## src/rtl/lfsr_range_rng_if.sv

```systemverilog
// Output handshake bundle of the range-limited LFSR random source.
// master drives value/valid/fallback, slave returns ready.
interface lfsr_range_rng_if #(
  parameter int OUT_WIDTH = 4
);
  logic                 out_valid;
  logic                 out_ready;
  logic [OUT_WIDTH-1:0] out_value;
  logic                 fallback;

  modport master (
    output out_valid,
    output out_value,
    output fallback,
    input  out_ready
  );

  modport slave (
    input  out_valid,
    input  out_value,
    input  fallback,
    output out_ready
  );
endinterface

```

## src/rtl/lfsr_range_rng.sv

```systemverilog
// Fibonacci XNOR LFSR with rejection sampling into [0, range_max].
// Define LFSR_LOCKUP_RECOVER_EN to escape the all-ones lockup state.
module lfsr_range_rng #(
  parameter int                    LFSR_WIDTH = 16,
  parameter logic [LFSR_WIDTH-1:0] TAPS       = 16'hB400,
  parameter logic [LFSR_WIDTH-1:0] SEED       = 16'hACE1,
  parameter int                    OUT_WIDTH  = 4,
  parameter int                    MAX_REJECT = 8
) (
  input  logic                  clk,
  input  logic                  reset,
  input  logic                  enable,
  input  logic                  seed_load,
  input  logic [LFSR_WIDTH-1:0] seed_in,
  input  logic [OUT_WIDTH-1:0]  range_max,
  lfsr_range_rng_if.master      out,
  output logic                  lockup
);

  localparam int RW = (MAX_REJECT > 1) ? $clog2(MAX_REJECT) : 1;
  localparam logic [LFSR_WIDTH-1:0] ONES = {LFSR_WIDTH{1'b1}};
  localparam logic [RW-1:0] REJ_LAST = RW'(MAX_REJECT - 1);

  typedef enum logic {
    GEN,
    HOLD
  } state_t;

  state_t                state_q, state_n;
  logic [LFSR_WIDTH-1:0] d_q, d_n;
  logic [RW-1:0]         rej_q, rej_n;
  logic                  valid_q, valid_n;
  logic [OUT_WIDTH-1:0]  value_q, value_n;
  logic                  fb_q, fb_n;
  logic                  lock_q, lock_n;

  logic [OUT_WIDTH-1:0]  cand;
  logic                  feedback;
  logic [LFSR_WIDTH-1:0] shifted;
  logic                  stuck;

  assign cand     = d_q[OUT_WIDTH-1:0];
  assign feedback = ~^(d_q & TAPS);
  assign shifted  = {feedback, d_q[LFSR_WIDTH-1:1]};

`ifdef LFSR_LOCKUP_RECOVER_EN
  assign stuck = (d_q == ONES);
`else
  assign stuck = 1'b0;
`endif

  always_ff @(posedge clk or posedge reset) begin
    if (reset) begin
      state_q <= GEN;
      d_q     <= SEED;
      rej_q   <= '0;
      valid_q <= 1'b0;
      value_q <= '0;
      fb_q    <= 1'b0;
      lock_q  <= 1'b0;
    end else begin
      state_q <= state_n;
      d_q     <= d_n;
      rej_q   <= rej_n;
      valid_q <= valid_n;
      value_q <= value_n;
      fb_q    <= fb_n;
      lock_q  <= lock_n;
    end
  end

  always_comb begin
    state_n = state_q;
    d_n     = d_q;
    rej_n   = rej_q;
    valid_n = valid_q;
    value_n = value_q;
    fb_n    = fb_q;
    lock_n  = 1'b0;
    if (seed_load) begin
      // An all-ones seed would lock the XNOR LFSR, so use SEED instead
      d_n     = (seed_in == ONES) ? SEED : seed_in;
      rej_n   = '0;
      valid_n = 1'b0;
      fb_n    = 1'b0;
      state_n = GEN;
    end else begin
      unique case (state_q)
        GEN: begin
          if (enable) begin
            if (stuck) begin
              d_n    = '0;
              lock_n = 1'b1;
            end else begin
              d_n = shifted;
              if (cand <= range_max) begin
                value_n = cand;
                fb_n    = 1'b0;
                rej_n   = '0;
                valid_n = 1'b1;
                state_n = HOLD;
              end else if (rej_q == REJ_LAST) begin
                value_n = '0;
                fb_n    = 1'b1;
                rej_n   = '0;
                valid_n = 1'b1;
                state_n = HOLD;
              end else begin
                rej_n = rej_q + 1'b1;
              end
            end
          end
        end
        HOLD: begin
          if (out.out_ready) begin
            valid_n = 1'b0;
            fb_n    = 1'b0;
            state_n = GEN;
          end
        end
        default: state_n = GEN;
      endcase
    end
  end

  assign out.out_valid = valid_q;
  assign out.out_value = value_q;
  assign out.fallback  = fb_q;
  assign lockup        = lock_q;

endmodule

```

## src/flat_wrapper.sv

```systemverilog
// flat-port wrapper written by rule: the top's interface ports become plain ports
module lfsr_range_rng_flat 
#(
  parameter int                    LFSR_WIDTH = 16,
  parameter logic [LFSR_WIDTH-1:0] TAPS       = 16'hB400,
  parameter logic [LFSR_WIDTH-1:0] SEED       = 16'hACE1,
  parameter int                    OUT_WIDTH  = 4,
  parameter int                    MAX_REJECT = 8
)
  (clk, reset, enable, seed_load, seed_in, range_max, lockup, out_out_valid, out_out_value, out_fallback, out_out_ready);
  lfsr_range_rng_if #(.OUT_WIDTH(OUT_WIDTH)) out_i ();
  input  logic clk;
  input  logic reset;
  input  logic enable;
  input  logic seed_load;
  input  logic [LFSR_WIDTH-1:0] seed_in;
  input  logic [OUT_WIDTH-1:0] range_max;
  output logic lockup;
  output wire logic [$bits(out_i.out_valid)-1:0] out_out_valid;
  output wire logic [$bits(out_i.out_value)-1:0] out_out_value;
  output wire logic [$bits(out_i.fallback)-1:0] out_fallback;
  input wire logic [$bits(out_i.out_ready)-1:0] out_out_ready;
  assign out_out_valid = out_i.out_valid;
  assign out_out_value = out_i.out_value;
  assign out_fallback = out_i.fallback;
  assign out_i.out_ready = out_out_ready;
  lfsr_range_rng #(.LFSR_WIDTH(LFSR_WIDTH), .TAPS(TAPS), .SEED(SEED), .OUT_WIDTH(OUT_WIDTH), .MAX_REJECT(MAX_REJECT)) u_core (.clk(clk), .reset(reset), .enable(enable), .seed_load(seed_load), .seed_in(seed_in), .range_max(range_max), .out(out_i), .lockup(lockup));
endmodule
```

## config.mk

```make
export PLATFORM = asap7
export DESIGN_NAME = lfsr_range_rng_flat
export DESIGN_NICKNAME = d
export VERILOG_FILES = /design/src/rtl/lfsr_range_rng_if.sv /design/src/rtl/lfsr_range_rng.sv /design/src/flat_wrapper.sv
export SDC_FILE = /design/constraint.sdc
export NUM_CORES = 1
export LEC_CHECK = 0
export ABC_AREA = 1
export BUFFER_PORTS_ARGS = -buffer_cell BUFx2_ASAP7_75t_R
export CORE_MARGIN = 1.5
export CORE_UTILIZATION = 50
export CORNER = BC
export CTS_CLUSTER_DIAMETER = 10
export DETAILED_ROUTE_END_ITERATION = 8
export PLACE_DENSITY = 0.74
export SYNTH_ARGS = -nofsm -noshare
export SYNTH_HDL_FRONTEND = slang
export SYNTH_SLANG_ARGS = --single-unit
```

## constraint.sdc

```tcl
# times in ps, capacitances in fF
create_clock -name clk -period 240 [get_ports clk]
set_input_delay 36 -clock clk [delete_from_list [all_inputs] [get_ports clk]]
set_output_delay 36 -clock clk [all_outputs]
set_load 10 [all_outputs]
```

==> flow_summary_export.csv, run 1 <==
group,metric,value,unit
place,dpl.hpwl,348,um
final_layout,n_fill_cell,269,
timing,period_share,81.9,%
global_routing,overflow_left_after_global_routing,0,
global_routing,globalRoute.busiestLayer,"M2",
place,placed_cell_area,28.2,sq um
cts,postCtsHoldBufs,0,
worst_hold_path,worst_hold_path_type,"primary input to flop",
timing,rsz_0062_raised_after_global_routing,"no",
final_layout,num-nets-final,258,
worst_setup_path,endpoint_kind,"flop",
global_routing,m3_grt_util,11.0,%
floorplan,die_area,98.3,sq um
floorplan,core_area,46.3,sq um
cts,cts_root_buffer,"BUFx2",
routing,drt-wirelength-per-cell,1.52,um
timing,layout_min_cycle_time,196,ps
global_routing,grt_use_total,5.52,%
worst_setup_path,timing.critical_path.from_type,"flop",
job,cap_viol_max_count,0,
cts,postCtsSetupBuffers,0,
global_routing,grt_first_pass_wirelength,721,um
worst_setup_path,crit_required,265,ps
synthesis,yosysTopAreaCell,"DFFASRHQNx1",
routing,drt_pass_1_iters,2,
timing,timing.max_slew.rel_slack,56.4,%
final_layout,fraction_of_final_layout_cells_sized_beyond_drive_strength_1,28.9,%
routing,drtAntennaViolNets,0,
final_layout,layout.cell_area.non_filler,28.5,sq um
synthesis,synth.ff_latch_count,26,
synthesis,number_of_library_cell_types_mapped_by_synthesis,24,
synthesis,yosys.area.top_type_share,41.2,%
power,ir_drop,3580,uV
timing,timing.setup.tns,0,ps
cts,clk_transition_reported_paths,34,ps
cts,tritoncts.num_buffers,3,
power,cellPowerDensity,18000,nW/um^2
floorplan,die_h,9.92,um
status,status,"completed",
worst_setup_path,critical_path_arrival,221,ps
timing,timing.clock.skew,3.71,ps
place,gp_congestion,0.503,
floorplan,io-pin-count,32,
worst_setup_path,criticalPathCategory,"flop to flop",
timing,setup_viol_count_final,0,
routing,route.vias.total,1675,
global_routing,grt_start_max_net_pins,21,
routing,wirelength,430,um
cts,htreeDepth,1,
global_routing,m4_usage,1.81,%
routing,drt-initial-drc-count,28,
synthesis,synth.avg_cell_area,0.134,sq um
synthesis,synth-warning-count,1,
timing,number_of_hold_slack_violations_in_the_final_timing_report,0,
synthesis,synth.top_cells.by_area,"DFFASRHQNx1, AOI21x1, AO21x1",
place,io_buffers,30,
synthesis,syn_area,23.9,sq um
synthesis,portion_of_the_post_synthesis_area_used_by_sequential_elements,41.2,%
global_routing,grt_pass1_vias,1625,
cts,tritoncts_num_sinks,26,
timing,slew_viol_final,0,
synthesis,number_of_instances_in_the_synthesized_netlist,179,
power,leakage,12.8,nW
floorplan,rows,25,
power,finalPower,0.512,mW
timing,worst-slew-pin-transition,139,ps
global_routing,use_m2,12.6,%
cts,cts_buffer_depth,2,
cts,ctsResizeCount,0,
timing,clock.fmax,5090,MHz
cts,clk-insertion-delay-late,37,ps
routing,drcViolationCount,0,
final_layout,area.growth.synth_to_final,19.1,%
final_layout,antennaDiodeCount,0,
floorplan,die_x,9.92,um
floorplan,start_util,51.7,%
routing,drt-vias-per-instance,5.94,
worst_setup_path,critical_path.max_fanout,9,
cts,tritoncts,"built",
kinds of logic (layout without fill, tap and decap cells):
family / Yosys count / in the layout / synth area share (%)
AOI/OAI and AO/OA: 58 / 58 / 25.7
xor gates and xnor gates: 3 / 3 / 2.01
buffers and inverters: 26 / 54 / 6.34
DFF: 26 / 26 / 41.2
other: 2 / 27 / 0.366
and+or+nand+nor: 64 / 64 / 24.4
layout by cell type (no fill, tap or decap), types with 8 or more instances in the layout:
| master | netlist | layout |
|---|---|---|
| BUFx2 | 8 | 33 |
| DFFASRHQNx1 | 26 | 26 |
| TIEHIx1 | 1 | 26 |
| AO21x1 | 21 | 21 |
| NOR2x1 | 18 | 18 |
| NAND2x1 | 18 | 18 |
| INVx1 | 16 | 16 |
| AOI21x1 | 16 | 16 |
| AND2x2 | 15 | 15 |
| OA21x2 | 9 | 9 |
| OAI21x1 | 8 | 8 |
worst max-delay path, cell delays in order (launching register included):
cell	delay [ps]
DFFASRHQNx1	67
NOR2x1	17
NOR2x1	11
OAI21x1	8
NAND2x1	14
OAI21x1	27
AND2x2	29
NOR2x2	7
where the power goes:
part / total [mW] / switching, mW / internal [mW]
logic: 0.232 / 0.138 / 0.0939
registers: 0.210 / 0.0282 / 0.182
clock network: 0.0706 / 0.0509 / 0.0197
state kept, by name (all words and copies together), names as in the netlist:
name,flops
u_core.d_q,16
u_core.out.out_value,4
u_core.rej_q,3
u_core.out.fallback,1
u_core.out.out_valid,1
u_core.state_q,1
synthesized netlist by cell type (all sizes together):
cell type and count:
OR3 1, OAI21 8, NAND3 1, OR2 1, AND4 4, DFFASRHQN 26
NAND2 18, AND3 1, XOR2 3, NOR2 19, BUF 10, TIELO 1
OR4 4, AOI22 1, AO21 21, OA21 9, AOI21 16, TIEHI 1
OAI22 3, AND2 15, INV 16
through the flow:
stage | cells | hold WS, ps | worst slack (ps) | utilization [%]
after floorplan | 204 | 38.0 | 59.5 | -
after global placement | 278 | 39.0 | 52.0 | 60.9
after detailed placement | 278 | 39.0 | 48.9 | 60.9
after CTS | 282 | 10.7 | 44.6 | 61.5
after global routing | 282 | 9.05 | 39.3 | 61.5
final | 282 | 11.1 | 43.5 | 61.5
cell type report:
type,count,area (sq um),area share (%)
clock inverters,1,0.0729,0.256
flip-flops and latches,26,9.86,34.6
inverters,16,0.700,2.46
well taps,50,1.46,5.12
multi-input cells,125,12.5,43.8
tie cells,27,1.18,4.15
repair buffers,34,2.54,8.90
clock buffers,3,0.219,0.768
path summary, 6_finish.rpt:
path	startpoint	to	slack, ps	cells past startpoint
min	seed_in[12]	u_core.d_q[12]	11	3
max	u_core.d_q[1]	u_core.out.fallback	44	7
max in group asynchronous	reset	u_core.out.out_value[2]	154	3
min reg2reg	u_core.out.out_valid	u_core.out.out_valid	40	1
min in group asynchronous	reset	u_core.rej_q[0]	24	2
max reg2reg	u_core.d_q[1]	u_core.out.fallback	44	7
per-layer routing:
layer  wire length [um]  share of wire, %  vias to the layer above
M2                  163                38                      887
M4                   47                11                       18
M1                    -                 -                      668
M7                    0                 0                        -
M5                   17               4.0                        0
M6                    0                 0                        0
M3                  202                47                      102
Note: power is estimated with default switching activity, not from simulation.
==> inputs of run 2 (changes only) <==
Clock period 240 ps to 190 ps, I/O delays scaled along.
==> run 2 against run 1 <==
Hold slack worse by 7.2 ps. Die area unchanged. Flip-flop and latch count unchanged. Critical path type unchanged. Largest cell class unchanged. Largest power group unchanged.
==> flow_summary_export.csv, run 2 (synthesized netlist as in run 1, its figures left out) <==
group,metric,value,unit
worst_setup_path,critical_path.max_fanout,5,
cts,tritoncts_num_sinks,26,
global_routing,grt_pass1_vias,1640,
timing,period_share,94.2,%
final_layout,utilization,63.7,%
worst_setup_path,crit_required,214,ps
floorplan,die_area,98.3,sq um
floorplan,core_area,46.3,sq um
timing,setup_viol_count_final,0,
final_layout,antennaDiodeCount,0,
timing,timing.clock.skew,3.76,ps
final_layout,post_layout_nonfiller_instances,292,
final_layout,number_of_flip_flops_in_the_largest_register,16,
routing,drt-vias-per-instance,5.95,
cts,cts_root_buffer,"BUFx2",
timing,clock.fmax,5590,MHz
worst_setup_path,endpoint_kind,"flop",
floorplan,io-pin-count,32,
timing,number_of_hold_slack_violations_in_the_final_timing_report,0,
status,status,"completed",
place,place_inst,285,
worst_setup_path,crit_path_top_delay_cell,"DFFASRHQNx1",
worst_setup_path,critical_path_arrival,203,ps
job,cap_viol_max_count,0,
place,dpl.hpwl,359,um
global_routing,overflow_left_after_global_routing,0,
routing,wirelength,450,um
cts,ctsResizeCount,0,
floorplan,rows,25,
global_routing,grt_start_max_net_pins,27,
timing,rsz_0062_raised_after_global_routing,"no",
final_layout,area.growth.synth_to_final,23.3,%
routing,drt_pass_1_iters,2,
global_routing,grt_use_total,5.79,%
worst_hold_path,worst_hold_path_type,"primary input to flop",
final_layout,num-nets-final,269,
cts,tritoncts.num_buffers,3,
timing,timing.max_slew.rel_slack,77.5,%
timing,worst-slew-pin-transition,72.1,ps
routing,drtAntennaViolNets,0,
worst_setup_path,worst_r2r_path_depth,8,
place,gp_congestion,0.503,
final_layout,final_cell_mix,"BUFx2, DFFASRHQNx1, TIEHIx1, AO21x1",
cts,tritoncts,"built",
final_layout,fraction_of_final_layout_cells_sized_beyond_drive_strength_1,31.8,%
power,cellPowerDensity,22400,nW/um^2
power,leakage,13.7,nW
cts,cts_buffer_depth,2,
floorplan,start_util,51.7,%
cts,clk_transition_reported_paths,31,ps
power,finalPower,0.660,mW
floorplan,die_h,9.92,um
routing,route.vias.total,1737,
routing,drcViolationCount,0,
worst_setup_path,cell_breakdown_of_the_critical_path,"NOR2x1 > NOR2x1 > OAI21x1 > NAND2x1 > OAI21x1 > BUFx3 > BUFx3 > OAI22x1",
routing,drt-initial-drc-count,23,
cts,clk-insertion-delay-late,37,ps
timing,holdWs,3.83,ps
power,ir_drop,4060,uV
worst_setup_path,crit_path_max_incr_delay,56,ps
final_layout,n_fill_cell,285,
timing,layout_min_cycle_time,179,ps
final_layout,registers.top_by_ff_count,"u_core.d_q",
routing,drt-wirelength-per-cell,1.54,um
timing,timing.setup.tns,0,ps
worst_setup_path,timing.critical_path.from_type,"flop",
timing,slew_viol_final,0,
worst_setup_path,criticalPathCategory,"flop to flop",
global_routing,grt_first_pass_wirelength,755,um
floorplan,die_x,9.92,um
worst_hold_path,whs_path_depth,2,
place,io_buffers,30,
final_layout,final_common_cell,"BUFx2",
cts,htreeDepth,1,
==> run 2: cell count changes in the layout (fill, tap and decap cells not counted) <==
cell	change
BUFx6f	+2
BUFx3	+9
INVx3	-1
==> run 2: layout make-up <==
cell class / instances / area (sq um) / share of cell area, %
Timing Repair Buffer: 45 / 3.62 / 12.3
Sequential cell: 26 / 9.86 / 33.4
Tap cell: 50 / 1.46 / 4.94
Inverter: 16 / 0.700 / 2.37
Multi-Input combinational cell: 125 / 12.5 / 42.3
Clock buffer: 3 / 0.219 / 0.741
Tie cell: 27 / 1.18 / 4.00
==> run 2: worst paths after layout <==
check	from	end	slack, ps
setup / recovery	u_core.d_q[3]	u_core.out.out_valid	11
hold / removal	seed_load	u_core.out.out_valid	4
setup reg to reg	u_core.d_q[3]	u_core.out.out_valid	11
hold reg to reg	u_core.out.out_valid	u_core.out.out_valid	40
max in group asynchronous	reset	u_core.d_q[0]	139
min in group asynchronous	reset	u_core.out.out_value[2]	6
==> run 2: timing repair <==
item / CTS / global route
setup endpoints to repair: 0 / 1
setup buffers: 0 / 4
hold buffers: 0 / 0
==> run 2: stage by stage <==
stage	setup slack (ps)	instance area [sq um]
after floorplan	9.49	25.0
after global placement	8.63	28.9
after detailed placement	5.47	28.9
after CTS	2.44	29.1
after global routing	4.96	29.5
final	11.1	29.5
==> run 2: where the power goes <==
part	switching, mW	internal, mW	leakage, nW
sequential	0.0318	0.229	2.99
clock	0.0594	0.0218	0.130
combinational	0.183	0.134	10.6
==> run 2: metal layers <==
layer	global-route usage, %	share of wire (%)	wire [um]	up-vias
M1	-	-	-	689
M2	13.1	39	177	940
M5	1.70	3.8	17	0
M4	1.81	8.7	39	20
M6	0	0	0	0
M3	11.6	48	216	88
M7	0	0	0	-
==> run 2: critical path, delay by kind of cell, from the launching register on <==
family	cells	cell delay (ps)
compound gates	3	31
buf+inv	2	35
flops	1	56
simple gates	3	43
==> inputs of run 3 (changes only) <==
Clock period 190 ps to 210 ps, I/O delays scaled along.
==> run 3 against run 2 <==
Via count shrank 1.3%. Combinational power shrank 15%. Clock skew shrank 0.25 ps. Register-to-register slack gained 4 ps. Fmax shrank 8.0%. Final cell count shrank 3.4%. First-iteration DRC count grew 48%. Largest power group unchanged.
==> flow_summary_export.csv, run 3 (synthesized netlist as in run 1, its figures left out) <==
group,metric,value,unit
floorplan,rows,25,
worst_hold_path,worst_hold_path_type,"primary input to async pin",
timing,period_share,92.6,%
power,internal_power,0.336,mW
routing,drt-initial-drc-count,34,
power,clock_power_share,12.6,%
timing,timing.setup.tns,0,ps
timing,clock.fmax,5140,MHz
routing,drcViolationCount,0,
timing,worst-slew-pin-transition,109,ps
routing,drt-wirelength-per-cell,1.57,um
worst_setup_path,critical_path.n_buffers_inverters,0,
final_layout,final_common_cell,"BUFx2",
cts,htreeDepth,1,
power,sw_frac_of_total,42.1,%
routing,drt-vias-per-instance,6.08,
worst_setup_path,cell_breakdown_of_the_critical_path,"NOR2x1 > NOR2x1 > OAI21x1 > NAND2x1 > OAI21x1 > AND2x2 > NOR2x2",
final_layout,num-nets-final,259,
final_layout,layout.cell_area.non_filler,28.6,sq um
worst_setup_path,crit_path_max_incr_delay,61,ps
floorplan,die_x,9.92,um
status,status,"completed",
timing,layout_min_cycle_time,194,ps
global_routing,grt_start_max_net_pins,22,
floorplan,die_h,9.92,um
timing,setup_viol_count_final,0,
final_layout,antennaDiodeCount,0,
power,ir_drop,4580,uV
cts,postCtsSetupBuffers,0,
floorplan,die_area,98.3,sq um
cts,cts_root_buffer,"BUFx2",
final_layout,area.growth.synth_to_final,19.4,%
final_layout,n_fill_cell,265,
worst_setup_path,criticalPathCategory,"flop to flop",
final_layout,final-seq-area,9.86,sq um
cts,cts_buffer_depth,2,
cts,clk_transition_reported_paths,30,ps
timing,rsz_0062_raised_after_global_routing,"no",
cts,tritoncts,"built",
global_routing,grt_pass1_vias,1559,
global_routing,grt_first_pass_wirelength,721,um
routing,drt_pass_1_iters,2,
place,placed_cell_area,28.3,sq um
power,cellPowerDensity,20300,nW/um^2
place,io_buffers,30,
power,leakage,12.9,nW
cts,tritoncts_num_sinks,26,
power,sequentialPowerShare,41.0,%
floorplan,start_util,51.7,%
final_layout,fraction_of_final_layout_cells_sized_beyond_drive_strength_1,28.9,%
worst_setup_path,crit_family,"simple AND/OR/NAND/NOR gates",
timing,timing.clock.skew,3.51,ps
global_routing,grt_use_total,5.61,%
final_layout,number_of_flip_flops_in_the_largest_register,16,
final_layout,registers.top_by_ff_count,"u_core.d_q",
worst_setup_path,endpoint_kind,"flop",
final_layout,multi_input_area,12.5,sq um
job,cap_viol_max_count,0,
timing,slew_viol_final,0,
final_layout,final_cell_mix,"BUFx2, DFFASRHQNx1, TIEHIx1, AO21x1",
routing,route.vias.total,1714,
place,dpl.hpwl,349,um
timing,timing.max_slew.rel_slack,66.0,%
cts,ctsResizeCount,0,
routing,wirelength,443,um
worst_setup_path,crit_required,236,ps
power,p_comb_share,46.3,%
worst_setup_path,critical_path.max_fanout,9,
floorplan,core_area,46.3,sq um
routing,drtAntennaViolNets,0,
global_routing,overflow_left_after_global_routing,0,
worst_setup_path,critical_path_arrival,221,ps
power,total_switching_power,0.245,mW
worst_setup_path,timing.critical_path.from_type,"flop",
cts,postCtsHoldBufs,0,
cts,clk-insertion-delay-late,37,ps
place,gp_congestion,0.517,
timing,number_of_hold_slack_violations_in_the_final_timing_report,0,
worst_setup_path,crit_path_top_delay_cell,"DFFASRHQNx1",
floorplan,io-pin-count,32,
cts,tritoncts.num_buffers,3,
-- run 3: worst reg2reg max path: stages, from the launching register on --
cell         delay [ps]
DFFASRHQNx1          61
NOR2x1               17
NOR2x1               16
OAI21x1              12
NAND2x1              14
OAI21x1              28
AND2x2               31
NOR2x2                7
-- run 3: per-layer routing --
metal | routed length, um | track usage [%] | vias up
M1 | - | - | 669
M2 | 179 | 13.4 | 935
M3 | 207 | 10.5 | 90
M4 | 37 | 1.52 | 20
M5 | 18 | 2.00 | 0
M6 | 0 | 0 | 0
M7 | 0 | 0 | -
-- run 3: per-stage QoR --
stage	hold slack (ps)	utilization (%)	power (mW)	cells	worst slack (ps)
floorplan	34.3	-	0.470	204	29.5
finish	1.83	61.7	0.581	282	15.5
detailed placement	39.8	61.2	0.512	279	19.9
CTS	1.79	61.7	0.583	282	17.4
global route	1.59	61.7	0.600	282	8.34
global placement	39.0	61.2	0.511	279	22.6
-- run 3: power groups by stage --
stage,Sequential (mW),Combinational [mW],Clock (mW)
after floorplan,0.238,0.231,0
after global placement,0.243,0.268,0
after detailed placement,0.243,0.269,0
after CTS,0.238,0.270,0.0744
after global routing,0.241,0.280,0.0790
final,0.238,0.269,0.0734
-- run 3: final cells by class --
type / instances / share of cell area [%]
tie cells: 27 / 4.13
inverters: 16 / 2.45
well taps: 50 / 5.10
repair buffers: 35 / 9.39
multi-input cells: 125 / 43.6
flip-flops and latches: 26 / 34.5
clock buffers: 3 / 0.766
-- run 3: final timing paths --
path,from,to,slack [ps],depth (start not counted)
min in group clk,seed_in[15],u_core.d_q[15],6,3
worst max register to register,u_core.d_q[2],u_core.out.fallback,16,7
worst max-delay path,u_core.d_q[2],u_core.out.fallback,16,7
max in group asynchronous,reset,u_core.d_q[5],147,3
worst min register to register,u_core.out.out_valid,u_core.out.out_valid,40,1
worst min-delay path,reset,u_core.state_q,2,2
